$ cat src/rtl/iq_deserializer.sv
// Serial-to-parallel I/Q frame receiver: finds the frame alignment, verifies it, tracks lock and counts sync errors.
// Optional build macro IQDESER_CTRL_STRIP_EN: drop the word control bit (LSB) and sign-extend the 13-bit sample.
`timescale 1ns/1ps
module iq_deserializer #(
   parameter int unsigned LOCK_FRAMES = 4,
   parameter int unsigned MISS_LIMIT  = 3,
   parameter int unsigned ERRCNT_W    = 16
) (
   input  logic                clk,
   input  logic                rst,
   input  logic                bit_en,
   input  logic                serial_in,
   output logic [13:0]         i_out,
   output logic [13:0]         q_out,
   output logic                iq_valid,
   output logic                locked,
   output logic [ERRCNT_W-1:0] sync_err_cnt
);

   typedef enum logic [1:0] {HUNT, VERIFY, LOCKED} state_t;

   localparam logic [3:0] LOCK_N = 4'(LOCK_FRAMES);
   localparam logic [3:0] MISS_N = 4'(MISS_LIMIT);

   state_t      state;
   logic [31:0] shreg;
   logic [31:0] shreg_nxt;
   logic [4:0]  bit_cnt;
   logic [3:0]  good_cnt;
   logic [3:0]  miss_cnt;
   logic        good;
   logic [13:0] i_word;
   logic [13:0] q_word;
   logic [13:0] i_dec;
   logic [13:0] q_dec;

   // Frame checks look at the contents including the bit accepted this cycle
   always_comb begin
      shreg_nxt = {shreg[30:0], serial_in};
      good      = (shreg_nxt[31:30] == 2'b10) && (shreg_nxt[15:14] == 2'b01);
      i_word    = shreg_nxt[29:16];
      q_word    = shreg_nxt[13:0];
`ifdef IQDESER_CTRL_STRIP_EN
      i_dec     = {i_word[13], i_word[13:1]};
      q_dec     = {q_word[13], q_word[13:1]};
`else
      i_dec     = i_word;
      q_dec     = q_word;
`endif
   end

   always_ff @(posedge clk) begin
      if (rst) begin
         state        <= HUNT;
         shreg        <= '0;
         bit_cnt      <= '0;
         good_cnt     <= '0;
         miss_cnt     <= '0;
         i_out        <= '0;
         q_out        <= '0;
         iq_valid     <= 1'b0;
         locked       <= 1'b0;
         sync_err_cnt <= '0;
      end else begin
         iq_valid <= 1'b0;
         if (bit_en) begin
            shreg   <= shreg_nxt;
            // 5-bit counter wraps on its own; 31 marks the 32nd bit since the last check
            bit_cnt <= bit_cnt + 5'd1;
            case (state)
               HUNT: begin
                  if (good) begin
                     bit_cnt  <= '0;
                     good_cnt <= 4'd1;
                     if (LOCK_N == 4'd1) begin
                        state    <= LOCKED;
                        locked   <= 1'b1;
                        miss_cnt <= '0;
                     end else begin
                        state <= VERIFY;
                     end
                  end
               end
               VERIFY: begin
                  if (bit_cnt == 5'd31) begin
                     if (good) begin
                        good_cnt <= good_cnt + 4'd1;
                        if ((good_cnt + 4'd1) == LOCK_N) begin
                           state    <= LOCKED;
                           locked   <= 1'b1;
                           miss_cnt <= '0;
                        end
                     end else begin
                        state    <= HUNT;
                        good_cnt <= '0;
                     end
                  end
               end
               LOCKED: begin
                  if (bit_cnt == 5'd31) begin
                     if (good) begin
                        i_out    <= i_dec;
                        q_out    <= q_dec;
                        iq_valid <= 1'b1;
                        miss_cnt <= '0;
                     end else begin
                        if (sync_err_cnt != '1)
                           sync_err_cnt <= sync_err_cnt + 1'b1;
                        if ((miss_cnt + 4'd1) == MISS_N) begin
                           state    <= HUNT;
                           locked   <= 1'b0;
                           good_cnt <= '0;
                           miss_cnt <= '0;
                        end else begin
                           miss_cnt <= miss_cnt + 4'd1;
                        end
                     end
                  end
               end
               default: begin
                  state  <= HUNT;
                  locked <= 1'b0;
               end
            endcase
         end
      end
   end

endmodule

$ cat config.mk
export PLATFORM = asap7
export DESIGN_NAME = iq_deserializer
export DESIGN_NICKNAME = d
export VERILOG_FILES = /design/src/rtl/iq_deserializer.sv
export SDC_FILE = /design/constraint.sdc
export NUM_CORES = 1
export LEC_CHECK = 0
export ABC_AREA = 1
export BUFFER_PORTS_ARGS = -buffer_cell BUFx4_ASAP7_75t_R
export CAP_MARGIN = 20
export CORE_ASPECT_RATIO = 0.9
export CORE_MARGIN = 1
export CORE_UTILIZATION = 47
export CORNER = BC
export DETAILED_ROUTE_END_ITERATION = 12
export GPL_TIMING_DRIVEN = 0
export PLACE_DENSITY = 0.68
export RECOVER_POWER = 100
export SLEW_MARGIN = 10
export SYNTH_ARGS = -nofsm -noshare
export SYNTH_HDL_FRONTEND = slang
export SYNTH_SLANG_ARGS = --single-unit
$ cat constraint.sdc
# times in ps, capacitances in fF
create_clock -name clk -period 560 [get_ports clk]
set_input_delay 56 -clock clk [delete_from_list [all_inputs] [get_ports clk]]
set_output_delay 56 -clock clk [all_outputs]
set_load 5 [all_outputs]
-- Word-level counts from Yosys, hierarchy flattened
Index checks and enable logic that the tools add are counted.
- add/sub/neg operators: 4
- equal/unequal tests: 16
- muxes and demuxes: 32
- bitwise operators: 5
- reduce and logical (&&, ||, !) cells: 11
- operators with widths (kind ; number):
    $mux W4 ; 12
    $add A16 B1 Y16 const B ; 1
    $ne A16 B16 Y1 const B ; 1
    $mux W2 ; 7
    $ne A2 B2 Y1 const B ; 7
    $reduce_and A7 Y1 ; 2
    $pmux W4 S3 ; 1
    $mux W5 ; 2
    $add A4 B1 Y4 const B ; 2
    $pmux W4 S2 ; 1
    $reduce_and A8 Y1 ; 1
    $mux W1 ; 7
    $pmux W2 S3 ; 1
    $reduce_and A6 Y1 ; 1
    $add A5 B1 Y5 const B ; 1
    $eq A5 B5 Y1 const B ; 1
    $not A1 Y1 ; 5
    $reduce_and A5 Y1 ; 1
    $eq A2 B1 Y1 const B ; 2
    $eq A2 B2 Y1 const B ; 2
    $eq A4 B2 Y1 const B ; 1
    $eq A4 B3 Y1 const B ; 1
    $reduce_and A4 Y1 ; 1
    $reduce_or A4 Y1 ; 1
    6 further kinds ; 6
- register bits after elaboration: 92
- input port bits: 4
- logic and storage cells: 78

-- Longest topological paths before layout
Gate-level depths: netlist (run 1).
- depth in word-level cells: 6
- mapped depth: 10
- depth with buffers taken out: 9

-- Least setup slack after synthesis (run 1)
Ideal clock, no wire load.
- path kind: input to register
- start: input port bit_en
- end: register i_out[0]
- setup time: 15.1 ps
- arrival: 192.0 ps
- setup slack: 353.0 ps
- stages on the path: 7
- path buffers: 3
- path through: BUFx3 NAND3x1 NOR2x1 NAND2x1 BUFx6f BUFx2 OA21x2
- longest elaborated chain between the ends: 1
- RTL lines (what ; RTL line ; RTL):
    start, declared ; 11 ; input logic bit_en,
    $reduce_and A4 Y1 (no source line) ; - ;
    end signal, assigned ; 102 ; i_out <= i_dec;
    end, declared ; 13 ; output logic [13:0] i_out,
No other way between the ends.
A chain may end at the register's enable or synchronous reset.

-- Final worst setup path (run 1)
- start: register sync_err_cnt[0]
- end: register sync_err_cnt[6]
- longest elaborated chain between the ends: 2
- RTL lines (what ; RTL line ; RTL):
    start, declared ; 17 ; output logic [ERRCNT_W-1:0] sync_err_cnt
    start signal, assigned ; 108 ; sync_err_cnt <= sync_err_cnt + 1'b1;
    parallel branches: the longest is 2 deep, another holds $add A16 B1 Y16 ; - ;
Several ways; the timed one is not identified.

==> summary.md, run 1 <==
| Metric | Value |
|---|---|
| Max VDD drop | around 0.0019 V |
| Launching point of the worst reg2reg path | sync_err_cnt[0] |
| Worst Hold End | shreg[0] |
| Switching pwr | about 110 uW |
| Tightest Hold Check Type | primary input to flop |
| Critical Path RT | 596 ps |
| Top Ports | 50 |
| DR pass1 iterations | 3 |
| First-pass GRT wire length | approximately 1.8 mm |
| Hold depth | 2 |
| Insertion delay to the later sink of the worst-skew pair | between 40 and 50 ps |
| Worst reg2reg setup slack | a little under 300 ps |
| Area growth, synth to finish | 13.19% |
| Initial Utilization | 0.4801 |
| Worst Setup End Kind | flop |
| Startpoint types | flop |
| DP HPWL | slightly below 800 um |
| Sw Ratio | 0.2560 |
| Reg2reg end | sync_err_cnt[6] |
| Clock Sinks | 92 |
| Max Cap Violations | 0 |
| Post-CTS Setup Repair Bufs | 0 |
| Post_cts resized | 0 |
| Final ANT Viol Nets | 0 |
| Total grt overflow | 0 |
| Seq cells post-synth | 92 |
| Place WS | around 330 ps |
| Via density per instance | 6.332 |
| Leakage | between 40 and 50 nW |
| Post-layout min period | roughly 260 ps |
| Period utilisation layout | 0.4689 |
| RD Place Congestion | approximately 0.52 |
| Cells after Synth | around 520 |
| Top_reg_cell synth | DFFHQNx1 |
| Root Driver | BUFx4 |
| Outcome | finished clean |
| Top-count cell post-synth | INVx1 |
| PwrDens | roughly 6000 mW/mm2 |
| Clock Power Share | 0.341 |
| Ratio of cells with drive above 1 in the final layout | 0.3527 |
| Initial DRC Count | between 80 and 90 |
| Die ar. | about 190 um2 |
| Critical path class | flop to flop |
| Area share of the largest cell type after synthesis | 0.4065 |
| RSZ-0062 raised after global routing | false |
| Reg2reg path depth | 9 |
| Internal power | ~330 uW |
| Ranking of synthesized cells by area | DFFHQNx1, OA21x2, AOI21x1 |
| Post-synth cell types | 27 |
| Die W | 14.49 um |
| Setup TNS | 0 ps |
| DRC | 0 |
| TritonCTS clock tree | built |
| Final Slew Violations | 0 |
| Syn nets | ~530 |
| Seq/Total Area, Yosys | 0.4065 |
| Clock Tree Buf Depth | 2 |
| Die Y-Extent | ~13 um |
| Fmax | around 3800 MHz |
| Async set-or-reset flop fraction in the synthesized netlist | 0 |
| Final WS setup | between 200 and 300 ps |
| Setup violators final | 0 |
| Nets | between 500 and 600 |
| Post-synth design cell area | roughly 66 um2 |
| CP Max Fanout | 10 |
| WP data arrival | ~300 ps |
| WL/cell | approximately 1.6 um |
| Combinational Power Share | 0.089 |
| Cell taking the most area after synthesis | DFFHQNx1 |
| Fin. Hold Viols | 0 |
| Hold slack final | 25.83 ps |
| Clk_skew | ~3.8 ps |
| Core area | between 100 and 150 um2 |
| Vias in the first global route | approximately 4000 |
| PortBufs | between 40 and 50 |
| Sequential share of power | 0.570 |
| # rows | around 40 |
| CTS Hold Bufs | 0 |
| Min-delay src | serial_in |
| GR Util All Layers | 0.07174 |
| Via count | approximately 4200 |
| Largest net degree at the start of global routing | 16 |
| TritonCTS buffer count | 9 |
| CTS H-tree depth | 3 |
| Slew margin rel. | 0.7699 |
| Clk slew on worst S/H paths | about 21 ps |
| Fillers | 765 |
| Tightest Pin Transition | around 74 ps |
| Drt total wl | around 1.1 mm |
| Antenna Diode Count | 0 |
| Avg Inst Size Synth | approximately 0.13 um2 |
| Yosys warns | 1 |
| Top cells by count, synth | INVx1, DFFHQNx1, OA21x2, AOI21x1, NAND2x1 |
[routing by layer]
layer  global-route usage  share of wire  wire length (um)  up-vias
M1                      -              -                 -     1750
M7                      0              0                 0        -
M4                0.02081          0.054                57       39
M6                      0              0                 0        0
M2                 0.1716           0.46               486     2292
M3                 0.1330           0.45               480      136
M5                0.02763          0.031                33        0
[critical path, cell delays in order (launching register included)]
cell and delay [ps]:
DFFHQNx1 54, NOR2x2 16, NAND2x1 21, NOR2x1 40, NAND2x2 19, NOR2x1 15, AOI21x1 21, BUFx2 36
NAND2x1 12, AOI21x1 10
[per-stage QoR]
step	utilization	cells	instance area, um2	total power, mW
6_report	0.5434	666	74.71	0.4490
2_1_floorplan	-	521	66.00	0.3018
3_3_place_gp	0.5323	650	73.19	0.3056
3_5_place_dp	0.5323	650	73.19	0.3060
5_1_grt	0.5434	666	74.71	0.4612
4_1_cts	0.5466	666	75.15	0.4523
[layout by cell type, fill, tap and decap left out, drive strengths merged, types with 2 or more instances in the layout]
master  Yosys  final
AND2        5      5
AND3        8      8
AND4        2      2
AO21        8      8
AOI21      56     56
BUF        26     86
DFFHQN     92     92
INV       100    102
NAND2      47     47
NAND3      11     11
NOR2       48     48
OA21       87     87
OAI21      16     16
XNOR2       3      3
XOR2        8      8
[registers in the layout (all words and copies together) (netlist names)]
name          cells
bit_cnt           5
good_cnt          4
i_out            14
iq_valid          1
locked            1
miss_cnt          4
q_out            14
shreg            31
state             2
sync_err_cnt     16
[how the worst max path moves through the flow]
stage | startpoint | endpoint | cells after the start
floorplan | bit_en | i_out[0] | 7
global placement | bit_en | i_out[0] | 7
detailed placement | bit_en | i_out[2] | 7
CTS | sync_err_cnt[0] | sync_err_cnt[6] | 9
global route | sync_err_cnt[0] | sync_err_cnt[8] | 9
finish | sync_err_cnt[0] | sync_err_cnt[6] | 9
[cell type report]
class | count | area (um2) | share of cell area
clock inverter | 3 | 0.5395 | 0.007221
clock buffer | 13 | 1.414 | 0.01893
multi-input combinational | 303 | 32.31 | 0.4325
timing repair buffer | 47 | 4.797 | 0.06421
sequential | 92 | 26.83 | 0.3591
tap | 82 | 2.391 | 0.03201
inverter | 100 | 4.491 | 0.06011
buffer | 26 | 1.939 | 0.02596
[power by group through the flow]
stage | Combinational [mW] | Clock (mW) | Sequential [mW]
after floorplan | 0.0363 | 0 | 0.265
after global placement | 0.0399 | 0 | 0.266
after detailed placement | 0.0402 | 0 | 0.266
after CTS | 0.0405 | 0.156 | 0.256
after global routing | 0.0422 | 0.163 | 0.256
final | 0.0401 | 0.153 | 0.256
[logic make-up (layout without fill, tap and decap cells)]
group	count (synthesis)	after routing	synth area share
AO/OA/AOI/OAI	168	168	0.2750
buffers and inverters	126	189	0.1014
AND/OR/NAND/NOR	124	124	0.1904
flip-flops	92	92	0.4065
XOR/XNOR	11	11	0.02673
(Power assumes the default switching activity.)
==> run 2, diff against run 1 <==
- PLACE_DENSITY: 0.68 -> 0.7
- clock period: 560 -> 238 ps (I/O delays scaled with it)
==> run 2 against run 1 <==
Critical path depth stayed put. Worst hold slack worse by 20 ps. Worst setup slack worse by 280 ps. Via count is 1.9% lower. Register-to-register slack worse by 280 ps. Core utilization is 0.30 points higher. Highest routed layer unchanged.
==> summary.md, run 2 (synthesized netlist as in run 1, its figures left out) <==
| Metric | Value |
|---|---|
| PortBufs | 47 (unchanged) |
| Die ar. | 191.9 um2 (unchanged) |
| Final Slew Violations | 0 (unchanged) |
| Max VDD drop | 0.005576 V (+190%) |
| Top sig layer | M5 |
| Post-CTS Setup Repair Bufs | 0 (unchanged) |
| Tightest Pin Transition | 59.41 ps (-14.21 ps) |
| Post-layout min period | 220.8 ps (-41.79 ps) |
| Finished Cell Area | 75.12 um2 (+0.55%) |
| Clk slew on worst S/H paths | 20 ps (-2 ps) |
| Setup TNS | 0 ps (unchanged) |
| Root Driver | BUFx4 |
| Slew margin rel. | 0.8143 (+0.04441) |
| Clock Tree Buf Depth | 2 (unchanged) |
| Total area of sequential cells | 26.83 um2 (unchanged) |
| Startpoint types | flop |
| Delay-heaviest family, CP | simple AND/OR/NAND/NOR gates |
| Initial DRC Count | 57 (-32%) |
| TritonCTS clock tree | built |
| M2 WL | 444 um (-8.6%) |
| Vias in the first global route | 3961 (-1.9%) |
| Worst Setup End Kind | flop |
| Clk_skew | 3.205 ps (-0.6383 ps) |
| Top Ports | 50 (unchanged) |
| Largest net degree at the start of global routing | 15 (-1) |
| Initial Utilization | 0.4801 (unchanged) |
| Top reg by flops | shreg |
| Commonest non-fill, non-tap cell in the layout | INVx1 |
| # rows | 41 (unchanged) |
| Place WS | 18.23 ps (-315.5 ps) |
| Via density per instance | 6.209 (-1.9%) |
| Final WS setup | 17.19 ps (-280.2 ps) |
| Die W | 14.49 um (unchanged) |
| RD Place Congestion | 0.5218 (-0.48%) |
| Die Y-Extent | 13.24 um (unchanged) |
| Outcome | finished clean |
| Insertion delay to the later sink of the worst-skew pair | 49 ps (about the same) |
| Antenna Diode Count | 0 (unchanged) |
| Max reg flops | 31 (unchanged) |
| CP Max Fanout | 10 (unchanged) |
| Leakage | 47.84 nW (+2.0%) |
| Fin. Hold Viols | 0 (unchanged) |
| Setup violators final | 0 (unchanged) |
| Fmax | 4529 MHz (+19%) |
| DP HPWL | 786.9 um (about the same) |
| Cell Chain, Critical Path | NOR2x2 > NAND2x2 > NOR2x2 > NAND2x2 > NOR2x1 > AOI21x1 > BUFx6f > NAND2x1 > AOI21x1 |
| Crit path largest cell delay | 54 ps (about the same) |
| Period utilisation layout | 0.9278 (+0.4589) |
| RSZ-0062 raised after global routing | false |
| DP Area | 73.19 um2 (unchanged) |
| CP max-delay cell | DFFHQNx1 |
| WL/cell | 1.532 um (-3.5%) |
| PwrDens | 14430 mW/mm2 (+140%) |
| Critical Path RT | 276 ps (-321 ps) |
| Nets | 585 (+0.34%) |
| Max Cap Violations | 0 (unchanged) |
| Routed wl M3 | 485 um (+1.0%) |
| Clock Sinks | 92 (unchanged) |
| M4 Wirelength | 57 um (unchanged) |
| GR Util All Layers | 0.06843 (-0.003313) |
| Drt total wl | 1.020 mm (-3.5%) |
| CTS H-tree depth | 3 (unchanged) |
| WP data arrival | 258 ps (-41 ps) |
| Tightest Hold Check Type | primary input to flop |
| CP bufs+invs | 1 (unchanged) |
| Area occupied by multi-input gates | 32.43 um2 (+0.36%) |
| Final ANT Viol Nets | 0 (unchanged) |
| Via count | 4135 (-1.9%) |
| Fillers | 729 (-4.7%) |
| First-pass GRT wire length | 1.731 mm (-4.8%) |
| Area growth, synth to finish | 13.81% |
| Biggest regs | shreg x31, sync_err_cnt x16 |
| Most frequent cells in the layout | INVx1, DFFHQNx1, OA21x2, AOI21x1, BUFx4 |
| Core area | 137.5 um2 (unchanged) |
| DR pass1 iterations | 3 (unchanged) |
| TritonCTS buffer count | 9 (unchanged) |
| Final core occ | 0.5463 (+0.002969) |
| Ratio of cells with drive above 1 in the final layout | 0.3562 (+0.003425) |
| Critical path class | flop to flop |
| DRC | 0 (unchanged) |
| Total grt overflow | 0 (unchanged) |
## run 2: changes by cell type in the layout (fill, tap and decap cells not counted)
cell / change
NOR2x1: -1
BUFx6f: +3
INVx3: +1
BUFx24: +1
NAND2x1: -1
BUFx2: -3
NAND2x2: +1
CKINVDCx5p33: -1
NOR2x2: +1
INVx6: -1
## run 2: area by class of cell
type                    instances  share of cell area
multi-input cells             303              0.4317
flip-flops and latches         92              0.3571
repair buffers                 49             0.06580
inverters                     100             0.05978
well taps                      82             0.03183
plain buffers                  26             0.02873
clock buffers                  12             0.02271
clock inverters                 2            0.002329
## run 2: routing by layer
layer	vias to the layer above	global-route usage
M1	1752	-
M2	2217	0.1557
M3	123	0.1325
M4	43	0.02328
M5	0	0.02399
M6	0	0
M7	-	0
## run 2: where the power goes
group          total, mW  internal, mW  leakage [nW]  switching [mW]
combinational     0.0944        0.0408          31.2          0.0536
sequential         0.602         0.595          15.1         0.00736
clock              0.387         0.190          1.59           0.196
total               1.08         0.826          47.8           0.257
## run 2: metrics by stage
step | power, mW | instances | hold slack (ps)
detailed placement | 0.7195 | 650 | 35.35
finish | 1.084 | 666 | 5.719
global route | 1.111 | 666 | 2.848
CTS | 1.092 | 666 | 4.179
floorplan | 0.7101 | 521 | 28.92
global placement | 0.7187 | 650 | 35.62
## run 2: repair_timing
item                                    CTS  global route
gates resized for setup                   0             0
hold buffers                              2             0
endpoints found under the hold margin     3             0
endpoints found under the setup margin    0             0
## run 2: worst paths after layout
path / endpoint / startpoint / slack [ps] / depth (start not counted)
worst max-delay path: sync_err_cnt[10] / sync_err_cnt[0] / 17 / 9
worst min register to register: shreg[29] / shreg[28] / 34 / 1
worst max register to register: sync_err_cnt[10] / sync_err_cnt[0] / 17 / 9
worst min-delay path: shreg[0] / serial_in / 6 / 3
## run 2: tightest hold or removal path, cell delays in order
cell and delay (ps):
BUFx2 10, BUFx4 17, OA21x2 16
==> run 3, diff against run 2 <==
--- a/config.mk
+++ b/config.mk
@@ -16,3 +16,3 @@
 export GPL_TIMING_DRIVEN = 0
-export PLACE_DENSITY = 0.7
+export PLACE_DENSITY_LB_ADDON = 0.1
 export RECOVER_POWER = 100
==> constraint.sdc (replaced) <==
# times in ps, capacitances in fF
create_clock -name clk -period 238 [get_ports clk]
set_input_delay 11.9 -clock clk [delete_from_list [all_inputs] [get_ports clk]]
set_output_delay 11.9 -clock clk [all_outputs]
set_load 5 [all_outputs]
==> run 3 against run 2 <==
Die area unchanged. Clock-buffer cell count is 1 higher. First-iteration DRC count up 16%. Worst hold slack got worse by 0.073 ps. Highest routed layer unchanged. Combinational power is 1% higher. Clock power fell by 9.8%. Flip-flop and latch count is the same.
==> summary.md, run 3 (synthesized netlist as in run 1, its figures left out) <==
| Metric | Value |
|---|---|
| Outcome | finished clean |
| Final ANT Viol Nets | 0 (unchanged) |
| CP bufs+invs | 1 (unchanged) |
| Nets | 588 (+0.51%) |
| Via count | 4119 (-0.39%) |
| GR Util All Layers | 0.06930 (+0.0008689) |
| Startpoint types | flop |
| Final Slew Violations | 0 (unchanged) |
| Core area | 137.5 um2 (unchanged) |
| Launching point of the worst reg2reg path | sync_err_cnt[0] |
| CP Max Fanout | 10 (unchanged) |
| TritonCTS clock tree | built |
| Final WS setup | 15.24 ps (-1.949 ps) |
| Insertion delay to the later sink of the worst-skew pair | 49 ps (about the same) |
| Initial DRC Count | 66 (+16%) |
| Worst Setup End Kind | flop |
| Final core occ | 0.5459 (about the same) |
| CTS H-tree depth | 3 (unchanged) |
| Tightest Pin Transition | 59.62 ps (+0.2068 ps) |
| Max Cap Violations | 0 (unchanged) |
| Critical Path RT | 274 ps (about the same) |
| Power Total | 1.047 mW (-3.3%) |
| DP HPWL | 776.6 um (-1.3%) |
| Setup violators final | 0 (unchanged) |
| CP max-delay cell | DFFHQNx1 |
| Min-delay src | bit_en |
| Cell Chain, Critical Path | NOR2x2 > NAND2x2 > NOR2x2 > NAND2x2 > NOR2x1 > AOI21x1 > BUFx6f > NAND2x1 > AOI21x1 |
| First-pass GRT wire length | 1.760 mm (+1.7%) |
| RD Place Congestion | 0.5040 (-3.4%) |
| Worst reg2reg setup slack | 15 ps (-2 ps) |
| Period utilisation layout | 0.9360 (+0.008191) |
| Antenna Diode Count | 0 (unchanged) |
| Reg2reg path depth | 9 (unchanged) |
| Drt total wl | 1.027 mm (+0.69%) |
| Via density per instance | 6.148 (-0.98%) |
| DR pass1 iterations | 3 (unchanged) |
| Largest net degree at the start of global routing | 15 (unchanged) |
| DRC | 0 (unchanged) |
| Biggest regs | shreg x31, sync_err_cnt x16 |
| Crit path largest cell delay | 54 ps (about the same) |
| RSZ-0062 raised after global routing | false |
| Clock Sinks | 92 (unchanged) |
| Clock Tree Buf Depth | 2 (unchanged) |
| Post_cts resized | 0 (unchanged) |
| Max VDD drop | 0.003757 V (-33%) |
| Die W | 14.49 um (unchanged) |
| Die Y-Extent | 13.24 um (unchanged) |
| Ratio of cells with drive above 1 in the final layout | 0.3605 (+0.004380) |
| Leakage | 47.49 nW (-0.73%) |
| Top Ports | 50 (unchanged) |
| Critical path class | flop to flop |
| Area growth, synth to finish | 13.72% (about the same) |
| Most frequent cells in the layout | INVx1, DFFHQNx1, OA21x2, AOI21x1, BUFx4 |
| Post-layout min period | 222.8 ps (+1.949 ps) |
| Tightest Hold Check Type | primary input to flop |
| Root Driver | BUFx4 |
| TritonCTS buffer count | 9 (unchanged) |
| Setup TNS | 0 ps (unchanged) |
| Die ar. | 191.9 um2 (unchanged) |
| Place WS | 17.19 ps (-1.034 ps) |
| Commonest non-fill, non-tap cell in the layout | INVx1 |
| Top reg by flops | shreg |
| Reg2reg end | sync_err_cnt[8] |
| Fmax | 4489 MHz (-0.88%) |
| Delay-heaviest family, CP | simple AND/OR/NAND/NOR gates |
| Clk slew on worst S/H paths | 21 ps (about the same) |
| Worst Hold End | bit_cnt[0] |
| PortBufs | 47 (unchanged) |
| Clk_skew | 3.169 ps (-0.03669 ps) |
| WP data arrival | 259 ps (about the same) |
| Hold depth | 4 (+1) |
| # rows | 41 (unchanged) |
| Fin. Hold Viols | 0 (unchanged) |
| Slew margin rel. | 0.8137 (about the same) |
| DP Area | 73.19 um2 (unchanged) |
| Max reg flops | 31 (unchanged) |
| Finished Cell Area | 75.06 um2 (about the same) |
| Initial Utilization | 0.4801 (unchanged) |
| Total grt overflow | 0 (unchanged) |
| PwrDens | 13950 mW/mm2 (-3.3%) |
| Vias in the first global route | 4016 (+1.4%) |
| WL/cell | 1.533 um (about the same) |
run 3: what timing repair did:
action                                 CTS  global route
hold buffers                             4             1
setup buffers                            0             0
endpoints found under the hold margin    6             1
run 3: worst register-to-register path: stages (launching register included):
cell and delay [ps]:
DFFHQNx1 54, NOR2x2 18, NAND2x2 18, NOR2x2 24, NAND2x2 16, NOR2x1 14
AOI21x1 23, BUFx6f 25, NAND2x1 10, AOI21x1 9
run 3: cell type report:
type | count | area (um2)
well taps | 82 | 2.391
clock buffers | 13 | 1.458
clock inverters | 2 | 0.2041
multi-input cells | 303 | 32.43
fillers | 767 | 62.43
inverters | 100 | 4.491
repair buffers | 52 | 5.161
plain buffers | 26 | 2.100
flip-flops and latches | 92 | 26.83
run 3: worst max-delay path by stage:
stage,startpoint,to,cells after the start
CTS,sync_err_cnt[0],sync_err_cnt[7],9
detailed placement,sync_err_cnt[0],sync_err_cnt[14],9
finish,sync_err_cnt[0],sync_err_cnt[8],9
floorplan,sync_err_cnt[0],sync_err_cnt[14],9
global route,sync_err_cnt[0],sync_err_cnt[7],9
global placement,sync_err_cnt[0],sync_err_cnt[14],9
run 3: stage by stage:
stage / hold WS, ps / cells
2_1_floorplan: 17.02 / 521
3_3_place_gp: 35.17 / 650
3_5_place_dp: 35.30 / 650
4_1_cts: 0.1538 / 669
5_1_grt: 3.165 / 670
6_report: 5.646 / 670
run 3: where the power goes:
part	total [mW]	leakage, nW	internal [mW]	switching (mW)
clock	0.349	1.29	0.151	0.198
combinational	0.0958	31.1	0.0418	0.0540
sequential	0.602	15.1	0.595	0.00737
run 3: layer usage:
metal | vias to the layer above | wire, um | global-route usage
M1 | 1759 | - | -
M2 | 2208 | 469 | 0.1621
M3 | 117 | 474 | 0.1310
M4 | 35 | 57 | 0.02822
M5 | 0 | 25 | 0.01885
M6 | 0 | 0 | 0
M7 | - | 0 | 0
